--- config.mk ---
export PLATFORM = ihp-sg13g2
export DESIGN_NAME = sram_serial_ctrl
export DESIGN_NICKNAME = d
export VERILOG_FILES = /design/src/rtl/sram_pkg.sv /design/src/rtl/sram_deserializer.sv /design/src/rtl/sram_serial_ctrl.sv
export SDC_FILE = /design/constraint.sdc
export NUM_CORES = 1
export LEC_CHECK = 0
export ABC_AREA = 1
export BUFFER_PORTS_ARGS = -buffer_cell sg13g2_buf_4
export CAP_MARGIN = 20
export CORE_MARGIN = 18
export CORE_UTILIZATION = 40
export DETAILED_ROUTE_END_ITERATION = 8
export PLACE_DENSITY = 0.66
export REMOVE_ABC_BUFFERS = 1
export SETUP_SLACK_MARGIN = 0.1
export SLEW_MARGIN = 10
export SYNTH_ARGS = -nofsm -noshare
export SYNTH_HDL_FRONTEND = slang
export SYNTH_HIERARCHICAL = 1
export SYNTH_SLANG_ARGS = --single-unit
export TNS_END_PERCENT = 30
--- constraint.sdc ---
create_clock -name clk -period 0.9 [get_ports clk]
set_input_delay 0.18 -clock clk [delete_from_list [all_inputs] [get_ports clk]]
set_output_delay 0.18 -clock clk [all_outputs]
set_load 0.02 [all_outputs]
--- src/rtl/sram_pkg.sv ---
// Shared array geometry, FSM state encoding and small constant helpers for the
// SRAM serial controller.
package sram_pkg;

    localparam int ROWS = 16;
    localparam int COLS = 8;
    localparam int AW   = (ROWS > 1) ? $clog2(ROWS) : 1;
    localparam int BCW  = $clog2(COLS + 1);

    typedef enum logic [2:0] {
        IDLE,
        PRE,
        WR_WL,
        RD_WL,
        RD_SAE
    } sram_state_t;

    function automatic int max3(input int a, input int b, input int c);
        int m;
        m = (a > b) ? a : b;
        return (m > c) ? m : c;
    endfunction

endpackage

--- src/rtl/sram_deserializer.sv ---
// MSB-first serial word capture: a strobe divider, a COLS-bit shift register
// and a saturating bit counter that the controller clears on write accept.
module sram_deserializer
    import sram_pkg::*;
#(
    parameter int SHIFT_DIV = 2
) (
    input  logic            clk,
    input  logic            rst,
    input  logic            serial_in,
    input  logic            shift,
    input  logic            clr,
    output logic [COLS-1:0] word,
    output logic            word_full,
    output logic [BCW-1:0]  bitcnt
);

    localparam int DIVW = (SHIFT_DIV > 1) ? $clog2(SHIFT_DIV) : 1;
    localparam logic [DIVW-1:0] DIV_LAST = DIVW'(SHIFT_DIV - 1);
    localparam logic [BCW-1:0]  CNT_FULL = BCW'(COLS);

    logic [DIVW-1:0] div_q, div_d;
    logic [COLS-1:0] sreg_q, sreg_d;
    logic [BCW-1:0]  bitcnt_q, bitcnt_d;
    logic            bit_tick;

    assign bit_tick = shift && (div_q == DIV_LAST);

    always_comb begin
        div_d    = div_q;
        sreg_d   = sreg_q;
        bitcnt_d = bitcnt_q;

        if (!shift || bit_tick) begin
            div_d = '0;
        end else begin
            div_d = div_q + DIVW'(1);
        end

        // Extra bits keep shifting so the most recent COLS bits form the word.
        if (bit_tick) begin
            sreg_d = {sreg_q[COLS-2:0], serial_in};
            if (bitcnt_q != CNT_FULL) begin
                bitcnt_d = bitcnt_q + BCW'(1);
            end
        end

        if (clr) begin
            bitcnt_d = '0;
        end
    end

    always_ff @(posedge clk) begin
        if (rst) begin
            div_q    <= '0;
            sreg_q   <= '0;
            bitcnt_q <= '0;
        end else begin
            div_q    <= div_d;
            sreg_q   <= sreg_d;
            bitcnt_q <= bitcnt_d;
        end
    end

    assign word      = sreg_q;
    assign word_full = (bitcnt_q == CNT_FULL);
    assign bitcnt    = bitcnt_q;

endmodule

--- src/rtl/sram_serial_ctrl.sv ---
// Device-side SRAM command responder: accepts w_en/r_en in IDLE and sequences
// precharge, wordline, write-driver and sense-amp controls for the array macro.
//
// Handshake: w_en/r_en are single-cycle requests honoured only when the FSM is
// in IDLE; any request that cannot be honoured is dropped and reported with a
// one-cycle cmd_err pulse. Read completion is the one-cycle data_valid pulse.
module sram_serial_ctrl
    import sram_pkg::*;
#(
    parameter int SHIFT_DIV = 2,
    parameter int PRE_CYC   = 2,
    parameter int WL_CYC    = 2,
    parameter int SAE_CYC   = 2
) (
    input  logic            clk,
    input  logic            rst,
    input  logic            serial_in,
    input  logic            shift,
    input  logic            w_en,
    input  logic            r_en,
    input  logic [AW-1:0]   addr,
    output logic            data_valid,
    output logic [COLS-1:0] data_out,
    output logic            busy,
    output logic            cmd_err,
    output logic            pre_en,
    output logic            wl_en,
    output logic [AW-1:0]   wl_addr,
    output logic            wr_drv_en,
    output logic [COLS-1:0] bl_wdata,
    output logic            sae,
    input  logic [COLS-1:0] sa_rdata,
    output sram_state_t     dbg_state,
    output logic [BCW-1:0]  dbg_bitcnt,
    output logic            dbg_word_full
);

    localparam int CYCW = $clog2(max3(PRE_CYC, WL_CYC, SAE_CYC) + 1);
    localparam logic [CYCW-1:0] PRE_LD = CYCW'(PRE_CYC - 1);
    localparam logic [CYCW-1:0] WL_LD  = CYCW'(WL_CYC - 1);
    localparam logic [CYCW-1:0] SAE_LD = CYCW'(SAE_CYC - 1);
    localparam bit ROWS_POW2 = (ROWS == (1 << AW));

    sram_state_t     state_q, state_d;
    logic [CYCW-1:0] cnt_q, cnt_d;
    logic            is_wr_q, is_wr_d;
    logic            busy_q, busy_d;
    logic            cmd_err_q, cmd_err_d;
    logic            data_valid_q, data_valid_d;
    logic [COLS-1:0] data_out_q, data_out_d;
    logic [AW-1:0]   wl_addr_q, wl_addr_d;
    logic [COLS-1:0] bl_wdata_q, bl_wdata_d;
    logic            pre_en_q, pre_en_d;
    logic            wl_en_q, wl_en_d;
    logic            wr_drv_en_q, wr_drv_en_d;
    logic            sae_q, sae_d;

    logic [COLS-1:0] word;
    logic            word_full;
    logic [BCW-1:0]  bitcnt;
    logic            wr_clr;
    logic            addr_bad;
    logic            cnt_done;

    sram_deserializer #(
        .SHIFT_DIV (SHIFT_DIV)
    ) u_deser (
        .clk       (clk),
        .rst       (rst),
        .serial_in (serial_in),
        .shift     (shift),
        .clr       (wr_clr),
        .word      (word),
        .word_full (word_full),
        .bitcnt    (bitcnt)
    );

    // Only reachable when ROWS leaves unused codes in the address field.
    assign addr_bad = !ROWS_POW2 && (int'(addr) >= ROWS);
    assign cnt_done = (cnt_q == '0);

    always_comb begin
        state_d      = state_q;
        cnt_d        = cnt_q;
        is_wr_d      = is_wr_q;
        busy_d       = busy_q;
        cmd_err_d    = 1'b0;
        data_valid_d = 1'b0;
        data_out_d   = data_out_q;
        wl_addr_d    = wl_addr_q;
        bl_wdata_d   = bl_wdata_q;
        wr_clr       = 1'b0;

        case (state_q)
            IDLE: begin
                if (w_en || r_en) begin
                    if (addr_bad) begin
                        cmd_err_d = 1'b1;
                    end else begin
                        state_d   = PRE;
                        cnt_d     = PRE_LD;
                        busy_d    = 1'b1;
                        wl_addr_d = addr;
                        is_wr_d   = w_en;
                        if (w_en) begin
                            bl_wdata_d = word;
                            wr_clr     = 1'b1;
                            cmd_err_d  = r_en;
                        end
                    end
                end
            end
            PRE: begin
                if (cnt_done) begin
                    state_d = is_wr_q ? WR_WL : RD_WL;
                    cnt_d   = WL_LD;
                end else begin
                    cnt_d = cnt_q - CYCW'(1);
                end
            end
            WR_WL: begin
                if (cnt_done) begin
                    state_d = IDLE;
                    busy_d  = 1'b0;
                end else begin
                    cnt_d = cnt_q - CYCW'(1);
                end
            end
            RD_WL: begin
                if (cnt_done) begin
                    state_d = RD_SAE;
                    cnt_d   = SAE_LD;
                end else begin
                    cnt_d = cnt_q - CYCW'(1);
                end
            end
            RD_SAE: begin
                if (cnt_done) begin
                    state_d      = IDLE;
                    busy_d       = 1'b0;
                    data_out_d   = sa_rdata;
                    data_valid_d = 1'b1;
                end else begin
                    cnt_d = cnt_q - CYCW'(1);
                end
            end
            default: begin
                state_d = IDLE;
                busy_d  = 1'b0;
            end
        endcase

        if (state_q != IDLE && (w_en || r_en)) begin
            cmd_err_d = 1'b1;
        end

        // Macro controls are decoded from the next state so they register in
        // step with it; PRE and the wordline states are mutually exclusive.
        pre_en_d    = (state_d == PRE);
        wl_en_d     = (state_d == WR_WL) || (state_d == RD_WL) || (state_d == RD_SAE);
        wr_drv_en_d = (state_d == WR_WL);
        sae_d       = (state_d == RD_SAE);
    end

    always_ff @(posedge clk) begin
        if (rst) begin
            state_q      <= IDLE;
            cnt_q        <= '0;
            is_wr_q      <= 1'b0;
            busy_q       <= 1'b0;
            cmd_err_q    <= 1'b0;
            data_valid_q <= 1'b0;
            data_out_q   <= '0;
            wl_addr_q    <= '0;
            bl_wdata_q   <= '0;
            pre_en_q     <= 1'b0;
            wl_en_q      <= 1'b0;
            wr_drv_en_q  <= 1'b0;
            sae_q        <= 1'b0;
        end else begin
            state_q      <= state_d;
            cnt_q        <= cnt_d;
            is_wr_q      <= is_wr_d;
            busy_q       <= busy_d;
            cmd_err_q    <= cmd_err_d;
            data_valid_q <= data_valid_d;
            data_out_q   <= data_out_d;
            wl_addr_q    <= wl_addr_d;
            bl_wdata_q   <= bl_wdata_d;
            pre_en_q     <= pre_en_d;
            wl_en_q      <= wl_en_d;
            wr_drv_en_q  <= wr_drv_en_d;
            sae_q        <= sae_d;
        end
    end

    assign data_valid    = data_valid_q;
    assign data_out      = data_out_q;
    assign busy          = busy_q;
    assign cmd_err       = cmd_err_q;
    assign pre_en        = pre_en_q;
    assign wl_en         = wl_en_q;
    assign wl_addr       = wl_addr_q;
    assign wr_drv_en     = wr_drv_en_q;
    assign bl_wdata      = bl_wdata_q;
    assign sae           = sae_q;
    assign dbg_state     = state_q;
    assign dbg_bitcnt    = bitcnt;
    assign dbg_word_full = word_full;

endmodule

--- ihp-sg13g2_excerpts/config.mk ---
# Some lines of ihp-sg13g2/config.mk
# A value set with ?= is a default, which the design's own settings replace.
export DONT_USE_CELLS += \
sg13g2_lgcp_1 \
sg13g2_sighold \
sg13g2_slgcp_1 \
sg13g2_dfrbp_2
export CORE_MARGIN ?= 17.5
export PLACE_DENSITY ?= 0.65
export MIN_ROUTING_LAYER    ?= Metal2
export MAX_ROUTING_LAYER    ?= Metal5
--- ihp-sg13g2_excerpts/tech.lef ---
# Some lines of ihp-sg13g2/lef/sg13g2_tech.lef
LAYER Metal1
  TYPE ROUTING ;
  DIRECTION HORIZONTAL ;
  PITCH 0.42 ;
  WIDTH 0.16 ;
END Metal1
LAYER Metal2
  TYPE ROUTING ;
  DIRECTION VERTICAL ;
  PITCH 0.48 ;
  WIDTH 0.20 ;
END Metal2
LAYER Metal3
  TYPE ROUTING ;
  DIRECTION HORIZONTAL ;
  PITCH 0.42 ;
  WIDTH 0.20 ;
END Metal3
LAYER Metal4
  TYPE ROUTING ;
  DIRECTION VERTICAL ;
  PITCH 0.48 ;
  WIDTH 0.20 ;
END Metal4
LAYER Metal5
  TYPE ROUTING ;
  DIRECTION HORIZONTAL ;
  PITCH 0.42 ;
  WIDTH 0.20 ;
END Metal5
# Some lines of ihp-sg13g2/lef/sg13g2_stdcell.lef
SITE CoreSite
  CLASS CORE ;
  SIZE 0.48 BY 3.78 ;
END CoreSite
--- ihp-sg13g2_excerpts/setRC.tcl ---
# Some lines of ihp-sg13g2/setRC.tcl
# kohm/um and pF/um, for estimates until the routed wires are extracted.
set_layer_rc -layer Metal2 -resistance 2.53519E-03 -capacitance 1.69121E-04
set_layer_rc -layer Metal3 -resistance 1.54329E-03 -capacitance 1.82832E-04
set_layer_rc -layer Metal4 -resistance 6.31424E-04 -capacitance 1.66454E-04
set_layer_rc -layer Metal5 -resistance 6.84051E-04 -capacitance 8.57431E-05
set_wire_rc -signal -resistance 2.07259E-03 -capacitance 1.73072E-04
set_wire_rc -clock -resistance 2.48603E-03 -capacitance 1.44812E-04
--- ihp-sg13g2_excerpts/cells.lib ---
/* Excerpt of the cell library that the flow read, with its values unchanged. It holds, for a
   selection of cell families, the type with the most total area after synthesis (run 1). It also
   covers part of the worst setup path after synthesis (run 1). Delay tables are given for some arcs
   of that path, cut to the rows and columns near its slews and loads. Everything else is left out.
   */
/* ihp-sg13g2/lib/sg13g2_stdcell_typ_1p20V_25C.lib */
library (sg13g2_stdcell_typ_1p20V_25C) {
  delay_model : table_lookup;
  capacitive_load_unit (1,pf);
  leakage_power_unit : "1pW";
  time_unit : "1ns";
  voltage_unit : "1V";
  nom_temperature : 25;
  nom_voltage : 1.2;
  operating_conditions (sg13g2_stdcell_typ_1p20V_25C) {
    process : 1;
    temperature : 25;
    voltage : 1.2;
  }
  lu_table_template (TIMING_DELAY_7x7ds1) {
    variable_1 : input_net_transition;
    variable_2 : total_output_net_capacitance;
  }
  cell (sg13g2_a21oi_1) {
    area : 9.072;
    cell_leakage_power : 114.477;
    pin (Y) {
      direction : "output";
      function : "!((A1*A2)+B1)";
    }
    pin (A1) {
      direction : "input";
      capacitance : 0.00301392;
      rise_capacitance : 0.00298592;
      fall_capacitance : 0.00304192;
    }
    pin (A2) {
      direction : "input";
      capacitance : 0.00304949;
      rise_capacitance : 0.00309582;
      fall_capacitance : 0.00300316;
    }
    pin (B1) {
      direction : "input";
      capacitance : 0.00287829;
      rise_capacitance : 0.0029488;
      fall_capacitance : 0.00280779;
    }
  }
  cell (sg13g2_buf_8) {
    area : 23.5872;
    pin (X) {
      direction : "output";
      function : "A";
      timing () {
        related_pin : "A";
        timing_sense : positive_unate;
        timing_type : combinational;
        cell_fall (TIMING_DELAY_7x7ds1) {
          index_1 ("0.0966, 0.174");
          index_2 ("0.001, 0.1872");
          values ( \
            "0.100198, 0.166951", \
            "0.124937, 0.193854" \
          );
        }
      }
    }
    pin (A) {
      direction : "input";
      capacitance : 0.00856578;
      rise_capacitance : 0.00870885;
      fall_capacitance : 0.00842272;
    }
  }
  cell (sg13g2_dfrbpq_1) {
    area : 48.9888;
    cell_leakage_power : 510.516;
    pin (Q) {
      direction : "output";
      function : "IQ";
      timing () {
        related_pin : "CLK";
        timing_sense : non_unate;
        timing_type : rising_edge;
        cell_fall (TIMING_DELAY_7x7ds1) {
          index_1 ("0.0186, 0.0966");
          index_2 ("0.039, 0.0648");
          values ( \
            "0.243731, 0.300859", \
            "0.281603, 0.338701" \
          );
        }
      }
    }
    pin (CLK) {
      direction : "input";
      capacitance : 0.00276968;
      rise_capacitance : 0.00296935;
      fall_capacitance : 0.00253673;
    }
    pin (D) {
      direction : "input";
      capacitance : 0.00141962;
      rise_capacitance : 0.00140953;
      fall_capacitance : 0.00142972;
    }
    pin (RESET_B) {
      direction : "input";
      capacitance : 0.00508666;
      rise_capacitance : 0.00509659;
      fall_capacitance : 0.00507838;
    }
    ff (IQ,IQN) {
      clear : "RESET_B'";
      clocked_on : "CLK";
      next_state : "D";
    }
  }
  cell (sg13g2_inv_1) {
    area : 5.4432;
    cell_leakage_power : 63.0032;
    pin (Y) {
      direction : "output";
      function : "!(A)";
      timing () {
        related_pin : "A";
        timing_sense : negative_unate;
        timing_type : combinational;
        cell_rise (TIMING_DELAY_7x7ds1) {
          index_1 ("0.0186, 0.0966, 0.174");
          index_2 ("0.001, 0.0234, 0.039");
          values ( \
            "0.0205647, 0.0848969, 0.128137", \
            "0.0398334, 0.127379, 0.172342", \
            "0.0494593, 0.16103, 0.211237" \
          );
        }
      }
    }
    pin (A) {
      direction : "input";
      capacitance : 0.00286745;
      rise_capacitance : 0.0029192;
      fall_capacitance : 0.00281571;
    }
  }
  cell (sg13g2_nand2_2) {
    area : 10.8864;
    pin (Y) {
      direction : "output";
      function : "!(A*B)";
      timing () {
        related_pin : "A";
        timing_sense : negative_unate;
        timing_type : combinational;
        cell_fall (TIMING_DELAY_7x7ds1) {
          index_1 ("0.0186, 0.0966, 0.174");
          index_2 ("0.001, 0.0468");
          values ( \
            "0.027759, 0.128487", \
            "0.0486642, 0.169885", \
            "0.0604594, 0.205843" \
          );
        }
      }
    }
    pin (A) {
      direction : "input";
      capacitance : 0.00559162;
      rise_capacitance : 0.00568422;
      fall_capacitance : 0.00549903;
    }
    pin (B) {
      direction : "input";
      capacitance : 0.00571313;
      rise_capacitance : 0.00595231;
      fall_capacitance : 0.00547395;
    }
  }
  cell (sg13g2_nor3_2) {
    area : 16.3296;
    pin (Y) {
      direction : "output";
      function : "!(A+B+C)";
      timing () {
        related_pin : "A";
        timing_sense : negative_unate;
        timing_type : combinational;
        cell_rise (TIMING_DELAY_7x7ds1) {
          index_1 ("0.0966, 0.174");
          index_2 ("0.001, 0.0468");
          values ( \
            "0.0948904, 0.301871", \
            "0.109775, 0.323608" \
          );
        }
        cell_fall (TIMING_DELAY_7x7ds1) {
          index_1 ("0.0186, 0.0966, 0.174");
          index_2 ("0.001, 0.0468");
          values ( \
            "0.0262725, 0.0810748", \
            "0.0566135, 0.128272", \
            "0.0743555, 0.164919" \
          );
        }
      }
    }
    pin (A) {
      direction : "input";
      capacitance : 0.00575969;
      rise_capacitance : 0.00569391;
      fall_capacitance : 0.00582547;
    }
    pin (B) {
      direction : "input";
      capacitance : 0.0057518;
      rise_capacitance : 0.00575015;
      fall_capacitance : 0.00575344;
    }
    pin (C) {
      direction : "input";
      capacitance : 0.00557185;
      rise_capacitance : 0.00574315;
      fall_capacitance : 0.00540054;
    }
  }
  cell (sg13g2_o21ai_1) {
    area : 9.072;
    cell_leakage_power : 126.64;
    pin (Y) {
      direction : "output";
      function : "!((A1+A2)*B1)";
    }
    pin (A1) {
      direction : "input";
      capacitance : 0.00337155;
      rise_capacitance : 0.00346418;
      fall_capacitance : 0.00327892;
    }
    pin (A2) {
      direction : "input";
      capacitance : 0.0033406;
      rise_capacitance : 0.00352754;
      fall_capacitance : 0.00315366;
    }
    pin (B1) {
      direction : "input";
      capacitance : 0.00320963;
      rise_capacitance : 0.00329962;
      fall_capacitance : 0.00311964;
    }
  }
}
# --- Use of the excerpt's cells after synthesis (run 1) ---
synth_cell_usage:
  columns: ["lib_cell", "n", "area_um2"]
  rows:
  - ["dfrbpq_1", 45, 2204.5]
  - ["o21ai_1", 32, 290.3]
  - ["a21oi_1", 23, 208.7]
  - ["inv_1", 36, 196.0]
  - ["nand2_2", 7, 76.2]
  - ["buf_8", 2, 47.2]
  - ["nor3_2", 2, 32.7]
  - ["other types (19)", 72, 685.8]
  - ["total", 219, 3741.2]

# --- Worst setup path after synthesis (run 1), arc by arc ---
# No wires, ideal clock.
synth_path_start:
  path_kind: "reg-to-reg"
  launch_clock_arrival_ns: 0.0000
synth_path_arcs:
  columns: ["lib_cell", "arc", "edge_in_out", "input_slew_ns", "fanout", "output_load_pF", "arc_delay_ns"]
  rows:
  - ["dfrbpq_1", "CLK->Q", "rise->fall", 0.0000, 6, 0.0406, 0.2383]
  - ["nor3_2", "A->Y", "fall->rise", 0.1299, 4, 0.0174, 0.1766]
  - ["nand2_2", "A->Y", "rise->fall", 0.1576, 9, 0.0336, 0.1580]
  - ["buf_8", "A->X", "fall->fall", 0.1288, 10, 0.0567, 0.1308]
  - ["inv_1", "A->Y", "fall->rise", 0.0401, 1, 0.0030, 0.0322]
  - ["nor2_1", "B->Y", "rise->fall", 0.0249, 3, 0.0088, 0.0424]
  - ["inv_1", "A->Y", "fall->rise", 0.0352, 2, 0.0087, 0.0485]
  - ["nor3_2", "A->Y", "rise->fall", 0.0460, 1, 0.0014, 0.0375]
synth_path_end:
  arrival_ns: 0.8642
  required_time_ns: 0.7631
  slack_ns: -0.1011

==> results of run 1 <==
==> per-layer routing <==
metal	GRT usage [%]	vias up
Metal1	-	983
Metal2	14.2	721
Metal3	9.18	17
Metal4	0	0
Metal5	0	-
==> sequential cells by signal, indices dropped and copies added (netlist names), 2 cells and up <==
name            flops
u_deser/bitcnt      4
u_deser/word        8
wl_addr             4
dbg_state           3
data_out            8
cnt_q               2
bl_wdata            8
==> cell families after synthesis <==
kind of cell,Yosys count
flip-flops,45
XOR/XNOR,1
AO/OA/AOI/OAI,66
other,2
buffers and inverters,45
AND/OR/NAND/NOR,60
==> cell usage in the layout, fill, tap and decap left out <==
cell type and count:
a21oi_1 23, a21oi_2 9, a22oi_1 2, and2_1 1
buf_1 19, buf_16 3, buf_2 12, buf_4 56
buf_8 12, dfrbpq_1 37, dfrbpq_2 8, inv_1 36
inv_2 5, inv_8 1, nand2_1 13, nand2_2 13
nand2b_1 1, nand2b_2 1, nand3_1 6, nor2_1 7
nor2_2 5, nor2b_1 1, nor2b_2 5, nor3_1 3
nor3_2 3, nor4_2 1, o21ai_1 32, tiehi 45
xor2_1 1
==> through the flow <==
stage	utilization [%]	area, µm²
2_1_floorplan	-	3970
5_1_grt	61.1	5540
3_5_place_dp	54.6	4950
6_report	61.1	5540
3_3_place_gp	54.6	4950
4_1_cts	59.0	5360
==> how the worst max path moves through the flow <==
stage | from | endpoint | slack [ns] | cells after the start
after global placement | dbg_state[0] | dbg_state[0] | 0.02 | 6
after CTS | u_deser/bitcnt[3] | dbg_word_full | -0.03 | 3
after floorplan | dbg_state[2] | u_deser/bitcnt[0] | -0.18 | 6
after detailed placement | dbg_state[0] | dbg_state[0] | 0.005 | 6
final | u_deser/bitcnt[0] | dbg_word_full | -0.006 | 2
after global routing | u_deser/bitcnt[0] | dbg_word_full | -0.06 | 2
==> area by class of cell <==
| cell class | instances | area share (%) |
|---|---|---|
| flip-flops and latches | 45 | 40.1 |
| repair buffers | 93 | 24.3 |
| multi-input cells | 127 | 22.8 |
| tie cells | 45 | 5.90 |
| inverters | 39 | 4.23 |
| clock buffers | 9 | 2.36 |
| clock inverters | 3 | 0.295 |
==> worst reg2reg max path, delay by kind of cell, from the launching register on <==
family | cells | stage delay [ns]
buf+inv | 1 | 0.09
flops | 1 | 0.22
simple gates | 4 | 0.36
compound gates | 1 | 0.11
==> power by group <==
group          switching [W]  total, W  internal (W)
Clock               0.000445  0.000822      0.000378
Combinational       0.000505  0.000998      0.000493
Sequential         0.0000702   0.00303       0.00296
==> cells in the mapped netlist, types with 3 or more instances <==
cell type  number
dfrbpq_1       45
nor2_2          4
inv_1          36
a21oi_2         9
nor3_1          4
a21oi_1        23
nand2_1        19
nand2_2         7
nor2b_1         4
nand3_1         6
buf_1           3
o21ai_1        32
nor2_1          8
==> repair_timing <==
| action | in CTS | in global routing |
|---|---|---|
| gates cloned | 0 | 0 |
| setup endpoints to repair | 39 | 51 |
| resized for setup | 28 | 23 |
| setup buffers | 10 | 9 |
| pin swaps | 8 | 16 |
==> impl_metrics.env, run 1 <==
export IMPL_ant_nets=0
export IMPL_drive_gt1_share_pct=37.1
export IMPL_rsz0062_at_grt="true"
export IMPL_hold_buffers=0
export IMPL_cts_buffer_depth=2
export IMPL_synth_top_cells_by_area="dfrbpq_1, o21ai_1, a21oi_1"
export IMPL_hold_viol=0
export IMPL_grt_max_degree=9
export IMPL_antenna_cells=0
export IMPL_port_buffers=52
export IMPL_finalSetupTns_ns=-0.00591
export IMPL_violations="negative setup slack"
export IMPL_critPathRequiredTime_ns=0.72
export IMPL_synth_comb_area_leader="compound AO/OA/AOI/OAI gates"
export IMPL_ys_warnings_count=4
export IMPL_die_w_um=133
export IMPL_path_cells="nor4_2, buf_4"
export IMPL_die_y_um=133
export IMPL_dr_wl_metal3_um=3180
export IMPL_end_kind="primary output"
export IMPL_drv_fanout=0
export IMPL_max_stage_delay_ns=0.20
export IMPL_drcViolationCount=0
export IMPL_crit_buf_inv=1
export IMPL_status="complete, but fails checks"
export IMPL_io_pins=53
export IMPL_antenna_found_initial=0
export IMPL_synthMuxAreaShare_pct=0
export IMPL_firstDrtPassIters=4
export IMPL_routed_via_density=4.77
export IMPL_synth_distinct_cells=26
export IMPL_grt_usage_pct=5.70
export IMPL_wl_per_cell_um=19.3
export IMPL_core_mm2=0.00907
export IMPL_first_iter_violations=74
export IMPL_min_from="rst"
export IMPL_synth_flop_cell="dfrbpq_1"
export IMPL_fmax_mhz=1100
export IMPL_drv_slew=0
export IMPL_ys_ff_latch=45
export IMPL_slew_headroom_pct=90.1
export IMPL_clock_latency_ns=0.23
export IMPL_wl_metal2_um=3700
export IMPL_cts_buffers=9
export IMPL_synth_simple_area_share_pct=14.5
export IMPL_p_per_area_mw_per_mm2=875
export IMPL_fin_nets=378
export IMPL_gr_total_overflow=0
export IMPL_post_place_ws_ns=0.00450
export IMPL_holdPathEnd="dbg_state[2]"
export IMPL_startpoint_type="flop"
export IMPL_avgSynthCellArea_um2=17.1
export IMPL_cp_arrival_ns=0.73
export IMPL_maxCapViolCount=0
export IMPL_vdd_drop_max_uv=5630
export IMPL_fin_crit_sh_pct=101
export IMPL_multiInputGateArea_mm2=0.00126
export IMPL_period_minus_slack_ns=0.906
export IMPL_synth_area_mm2=0.00374
export IMPL_reg2regPathDepth=6
export IMPL_setup_violations=1
export IMPL_nFillCells=496
export IMPL_hp_class="in2reg"
export IMPL_r2r_start="dbg_state[1]"
export IMPL_synth_xor_area_share_pct=0.388
export IMPL_grt_pass1_wl_um=11000
export IMPL_syn_inst=219
export IMPL_synth_compound_area_share_pct=17.4
export IMPL_wl_metal4_um=88
export IMPL_critPathKind="reg2out"
export IMPL_syn_to_final_growth_pct=48.1
export IMPL_htreeDepth=3
export IMPL_total_power_w=0.00485
export IMPL_dieArea_mm2=0.0176
export IMPL_synth_top_area_cell="dfrbpq_1"
export IMPL_wl_um=6970
export IMPL_n_tap_cell=0
export IMPL_rows=25
export IMPL_reg2reg_slack_ns=0.02
export IMPL_clockRootBuffer="buf_4"
export IMPL_routabilityCongestion=0.496
export IMPL_start_util_pct=41.2
export IMPL_path_delay_family="flip-flops"
export IMPL_worst_slew_pin_slew_ns=0.249
export IMPL_final_cells=361
export IMPL_place_inst=330
export IMPL_netlist_area_leader_share_pct=58.9
export IMPL_crit_slowest_cell="dfrbpq_2"
export IMPL_clock_sinks=45
export IMPL_worstReg2RegEnd="cnt_q[1]"
export IMPL_seq_area_mm2=0.00222
export IMPL_final_setup_worst_slack_ns=-0.00591
export IMPL_finClkSkew_ns=0.00736
export IMPL_cts_tree="done"
export IMPL_path_clk_slew_ns=0.05
export IMPL_hpwl_um=5290
export IMPL_topRoutingLayerUsed="Metal4"
export IMPL_grt_pass1_vias=1781
export IMPL_hold_slack_ns=0.0948
export IMPL_ys_seq_area_share_pct=58.9
export IMPL_crit_fanout=2
export IMPL_min_path_cells=2
export IMPL_vias=1721
export IMPL_leakage_nw=259
(Power assumes the default switching activity.)
==> inputs of run 2 (changes only) <==
PLACE_DENSITY = unset   (was 0.66)
clock period = 1 ns   (was 0.9 ns; I/O delays follow)
==> run 2 against run 1 <==
  * Wire length shrank 3.1%
  * The run now ends clean
  * Largest power group unchanged
  * Register-to-register slack improved by 0.08 ns
  * First-iteration DRC count increased by 12%
==> impl_metrics.env, run 2 (synthesis results as in run 1) <==
export IMPL_hold_buffers=0
export IMPL_cts_buffer_depth=2
export IMPL_drv_slew=0
export IMPL_routabilityCongestion=0.494
export IMPL_cts_tree="done"
export IMPL_status="completed"
export IMPL_fin_nets=363
export IMPL_reg2regPathDepth=6
export IMPL_crit_fanout=2
export IMPL_n_tap_cell=0
export IMPL_drcViolationCount=0
export IMPL_startpoint_type="flop"
export IMPL_vdd_drop_max_uv=7380
export IMPL_port_buffers=52
export IMPL_cp_arrival_ns=0.74
export IMPL_worst_slew_pin_slew_ns=0.196
export IMPL_dieArea_mm2=0.0176
export IMPL_ant_nets=0
export IMPL_final_cell_mix="buf_4, tiehi, dfrbpq_1"
export IMPL_clockRootBuffer="buf_4"
export IMPL_wl_per_cell_um=19.5
export IMPL_fmax_mhz=1070
export IMPL_r2r_start="cnt_q[0]"
export IMPL_worstReg2RegEnd="dbg_state[0]"
export IMPL_wl_metal2_um=3630
export IMPL_slew_headroom_pct=92.2
export IMPL_grt_pass1_wl_um=10200
export IMPL_hp_class="in2reg"
export IMPL_htreeDepth=3
export IMPL_final_common_cell="buf_4"
export IMPL_antenna_cells=0
export IMPL_endpoint="dbg_word_full"
export IMPL_clock_latency_ns=0.22
export IMPL_setup_violations=0
export IMPL_p_per_area_mw_per_mm2=816
export IMPL_cts_buffers=9
export IMPL_topRoutingLayerUsed="Metal4"
export IMPL_drv_fanout=0
export IMPL_routed_via_density=4.81
export IMPL_maxCapViolCount=0
export IMPL_finClkSkew_ns=0.00313
export IMPL_period_minus_slack_ns=0.939
export IMPL_grt_pass1_vias=1683
export IMPL_hold_viol=0
export IMPL_clock_sinks=45
export IMPL_syn_to_final_growth_pct=40.6
export IMPL_start_util_pct=41.2
export IMPL_leakage_nw=269
export IMPL_nFillCells=522
export IMPL_core_mm2=0.00907
export IMPL_final_core_util_pct=58.0
export IMPL_dr_wl_metal3_um=2990
export IMPL_drive_gt1_share_pct=35.0
export IMPL_cp_startpoint="u_deser/bitcnt[3]"
export IMPL_firstDrtPassIters=4
export IMPL_antenna_found_initial=0
export IMPL_die_y_um=133
export IMPL_vias=1663
export IMPL_rsz0062_at_grt="true"
export IMPL_die_w_um=133
export IMPL_critPathKind="reg2out"
export IMPL_grt_max_degree=9
export IMPL_reg2reg_slack_ns=0.10
export IMPL_grt_usage_pct=5.36
export IMPL_gr_total_overflow=0
export IMPL_fin_crit_sh_pct=93.9
export IMPL_hpwl_um=5190
export IMPL_wl_metal4_um=129
export IMPL_critPathRequiredTime_ns=0.80
export IMPL_io_pins=53
export IMPL_wl_um=6750
export IMPL_place_inst=324
export IMPL_path_clk_slew_ns=0.04
export IMPL_end_kind="primary output"
export IMPL_final_cells=346
export IMPL_first_iter_violations=83
export IMPL_rows=25
==> run 2: worst max-delay path, cell delays in order (launching register included) <==
cell      delay [ns]
dfrbpq_2        0.20
inv_4           0.03
nor4_2          0.14
buf_4           0.14
==> run 2: per-stage QoR <==
stage	TNS, ns	power [W]	area [µm²]	hold WS, ns	worst slack, ns
global route	-0.0236	0.00451	5260	0.107	-0.0236
floorplan	-0.858	0.00314	3970	0.246	-0.0849
detailed placement	0	0.00347	4850	0.264	0.0366
global placement	0	0.00346	4850	0.259	0.0762
finish	0	0.00429	5260	0.131	0.0611
CTS	0	0.00422	5040	0.117	0.0409
==> run 2: how the worst min path moves through the flow <==
stage	from	slack [ns]	cells past startpoint	to
5_1_grt	shift	0.11	3	u_deser/div_q
4_1_cts	shift	0.12	3	u_deser/div_q
6_report	shift	0.13	3	u_deser/div_q
2_1_floorplan	u_deser/div_q	0.25	1	u_deser/div_q
3_5_place_dp	u_deser/div_q	0.26	1	u_deser/div_q
3_3_place_gp	u_deser/div_q	0.26	1	u_deser/div_q
==> run 2: what timing repair did <==
item,4_1_cts,5_1_grt
setup buffers,2,8
gates resized for setup,7,31
pin swaps,2,21
gates cloned,0,0
endpoints found under the setup margin,24,31
==> run 2: area by class of cell <==
class	instances	area [µm²]	area share, %
clock buffer	9	131	2.48
clock inverter	3	16.3	0.310
inverter	39	236	4.48
multi-input combinational	127	1250	23.8
sequential	45	2220	42.1
tie	45	327	6.21
timing repair buffer	78	1090	20.6
==> run 2: metal layers <==
layer   GRT usage (%)  vias to the layer above
Metal1              -                      950
Metal2           13.5                      693
Metal4              0                        0
Metal3           8.56                       20
Metal5              0                        -
==> run 2: report_power, final <==
group	switching, W	internal (W)	total, W
registers	0.0000686	0.00266	0.00273
clock network	0.000388	0.000340	0.000728
logic	0.000430	0.000404	0.000834
total	0.000887	0.00340	0.00429
==> inputs of run 3 (changes only) <==
CORE_MARGIN = 20   (was 18)
==> run 3 against run 2 <==
  * Clock skew grew 0.0028 ns
  * Total power is 0.87% lower
  * Via count increased by 2.0%
  * Worst setup slack gained 0.0078 ns
  * Combinational power shrank 6.1%
  * Non-clock buffer count grew 12
  * First-iteration DRC count shrank 13%
  * Die area rose by 6.1%
  * Cell count rose by 3.5%
  * Hold slack worse by 0.017 ns
  * Critical endpoint unchanged
  * Largest cell class unchanged
==> impl_metrics.env, run 3 (synthesis results as in run 1) <==
export IMPL_ant_nets=0
export IMPL_grt_util_metal2_pct=12.7
export IMPL_routed_via_density=4.74
export IMPL_period_minus_slack_ns=0.931
export IMPL_final_cells=358
export IMPL_hold_viol=0
export IMPL_hp_class="in2reg"
export IMPL_die_y_um=137
export IMPL_io_pins=53
export IMPL_port_buffers=52
export IMPL_wl_per_cell_um=19.4
export IMPL_setup_violations=0
export IMPL_busiest_layer="Metal2"
export IMPL_slew_headroom_pct=93.6
export IMPL_gr_total_overflow=0
export IMPL_leakage_nw=250
export IMPL_syn_to_final_growth_pct=40.5
export IMPL_grt_max_degree=9
export IMPL_clock_latency_ns=0.23
export IMPL_drcViolationCount=0
export IMPL_path_clk_slew_ns=0.05
export IMPL_wl_um=6930
export IMPL_final_setup_worst_slack_ns=0.0689
export IMPL_rsz0062_at_grt="true"
export IMPL_fin_nets=375
export IMPL_use_metal4_pct=0
export IMPL_core_mm2=0.00875
export IMPL_place_inst=327
export IMPL_worst_slew_pin_slew_ns=0.161
export IMPL_vdd_drop_max_uv=5520
export IMPL_grtUsagemetal3_pct=8.95
export IMPL_post_place_ws_ns=0.0690
export IMPL_start_util_pct=42.7
export IMPL_end_kind="primary output"
export IMPL_critPathRequiredTime_ns=0.80
export IMPL_first_iter_violations=72
export IMPL_cts_buffer_depth=2
export IMPL_fin_crit_sh_pct=93.1
export IMPL_htreeDepth=3
export IMPL_dieArea_mm2=0.0187
export IMPL_cts_tree="done"
export IMPL_startpoint_type="flop"
export IMPL_drive_gt1_share_pct=31.3
export IMPL_rows=24
export IMPL_crit_fanout=2
export IMPL_status="completed"
export IMPL_routabilityCongestion=0.503
export IMPL_grt_pass1_wl_um=10700
export IMPL_hpwl_um=5430
export IMPL_drv_fanout=0
export IMPL_vias=1696
export IMPL_critPathKind="reg2out"
export IMPL_grt_usage_pct=5.30
export IMPL_cts_buffers=9
export IMPL_cp_arrival_ns=0.73
export IMPL_antenna_found_initial=0
export IMPL_fmax_mhz=1070
export IMPL_clockRootBuffer="buf_4"
export IMPL_finClkSkew_ns=0.00591
export IMPL_clock_sinks=45
export IMPL_p_per_area_mw_per_mm2=809
export IMPL_drv_slew=0
export IMPL_firstDrtPassIters=4
export IMPL_maxCapViolCount=0
export IMPL_die_w_um=137
export IMPL_final_common_cell="buf_4"
export IMPL_antenna_cells=0
export IMPL_n_tap_cell=0
export IMPL_grt_pass1_vias=1755
export IMPL_final_cell_mix="buf_4, tiehi, inv_1, dfrbpq_1, o21ai_1"
run 3: final cells by class:
| cell class | instances | area [µm²] |
|---|---|---|
| clock inverter | 3 | 16.3 |
| timing repair buffer | 90 | 1100 |
| multi-input combinational | 127 | 1230 |
| tie | 45 | 327 |
| inverter | 39 | 232 |
| clock buffer | 9 | 131 |
| sequential | 45 | 2220 |
| fill | 488 | 3490 |
run 3: report_power, final:
part | internal [W] | switching (W)
Sequential | 0.00266 | 0.0000678
Clock | 0.000340 | 0.000403
Combinational | 0.000361 | 0.000422
run 3: what timing repair did:
action | CTS | global route
setup endpoints to repair | 19 | 34
setup buffers | 10 | 9
resized for setup | 7 | 16
pin swaps | 5 | 4
hold buffers | 0 | 0
run 3: path summary, 6_finish.rpt:
check	startpoint	end	slack, ns	depth (start not counted)
worst min-delay path	shift	u_deser/div_q	0.11	3
worst max-delay path	u_deser/bitcnt[0]	dbg_word_full	0.07	2
worst max register to register	dbg_state[1]	cnt_q[0]	0.10	7
worst min register to register	u_deser/div_q	u_deser/div_q	0.27	1
run 3: per-layer routing:
| metal | share of wire (%) | wire (µm) |
|---|---|---|
| Metal5 | 0 | 0 |
| Metal4 | 0.043 | 3 |
| Metal3 | 46 | 3220 |
| Metal2 | 54 | 3710 |
run 3: per-stage QoR:
| stage | instance area, µm² | hold WS [ns] | TNS [ns] | power (W) | utilization, % |
|---|---|---|---|---|---|
| 4_1_cts | 5120 | 0.106 | 0 | 0.00425 | 58.5 |
| 3_5_place_dp | 4880 | 0.260 | 0 | 0.00348 | 55.7 |
| 2_1_floorplan | 3970 | 0.246 | -0.858 | 0.00314 | - |
| 6_report | 5260 | 0.115 | 0 | 0.00425 | 60.1 |
| 3_3_place_gp | 4880 | 0.258 | 0 | 0.00347 | 55.7 |
| 5_1_grt | 5260 | 0.0924 | -0.00823 | 0.00445 | 60.1 |
run 3: critical path, cell delays in order, from the launching register on:
cell and delay (ns):
dfrbpq_2 0.20, nor4_2 0.16, buf_4 0.14
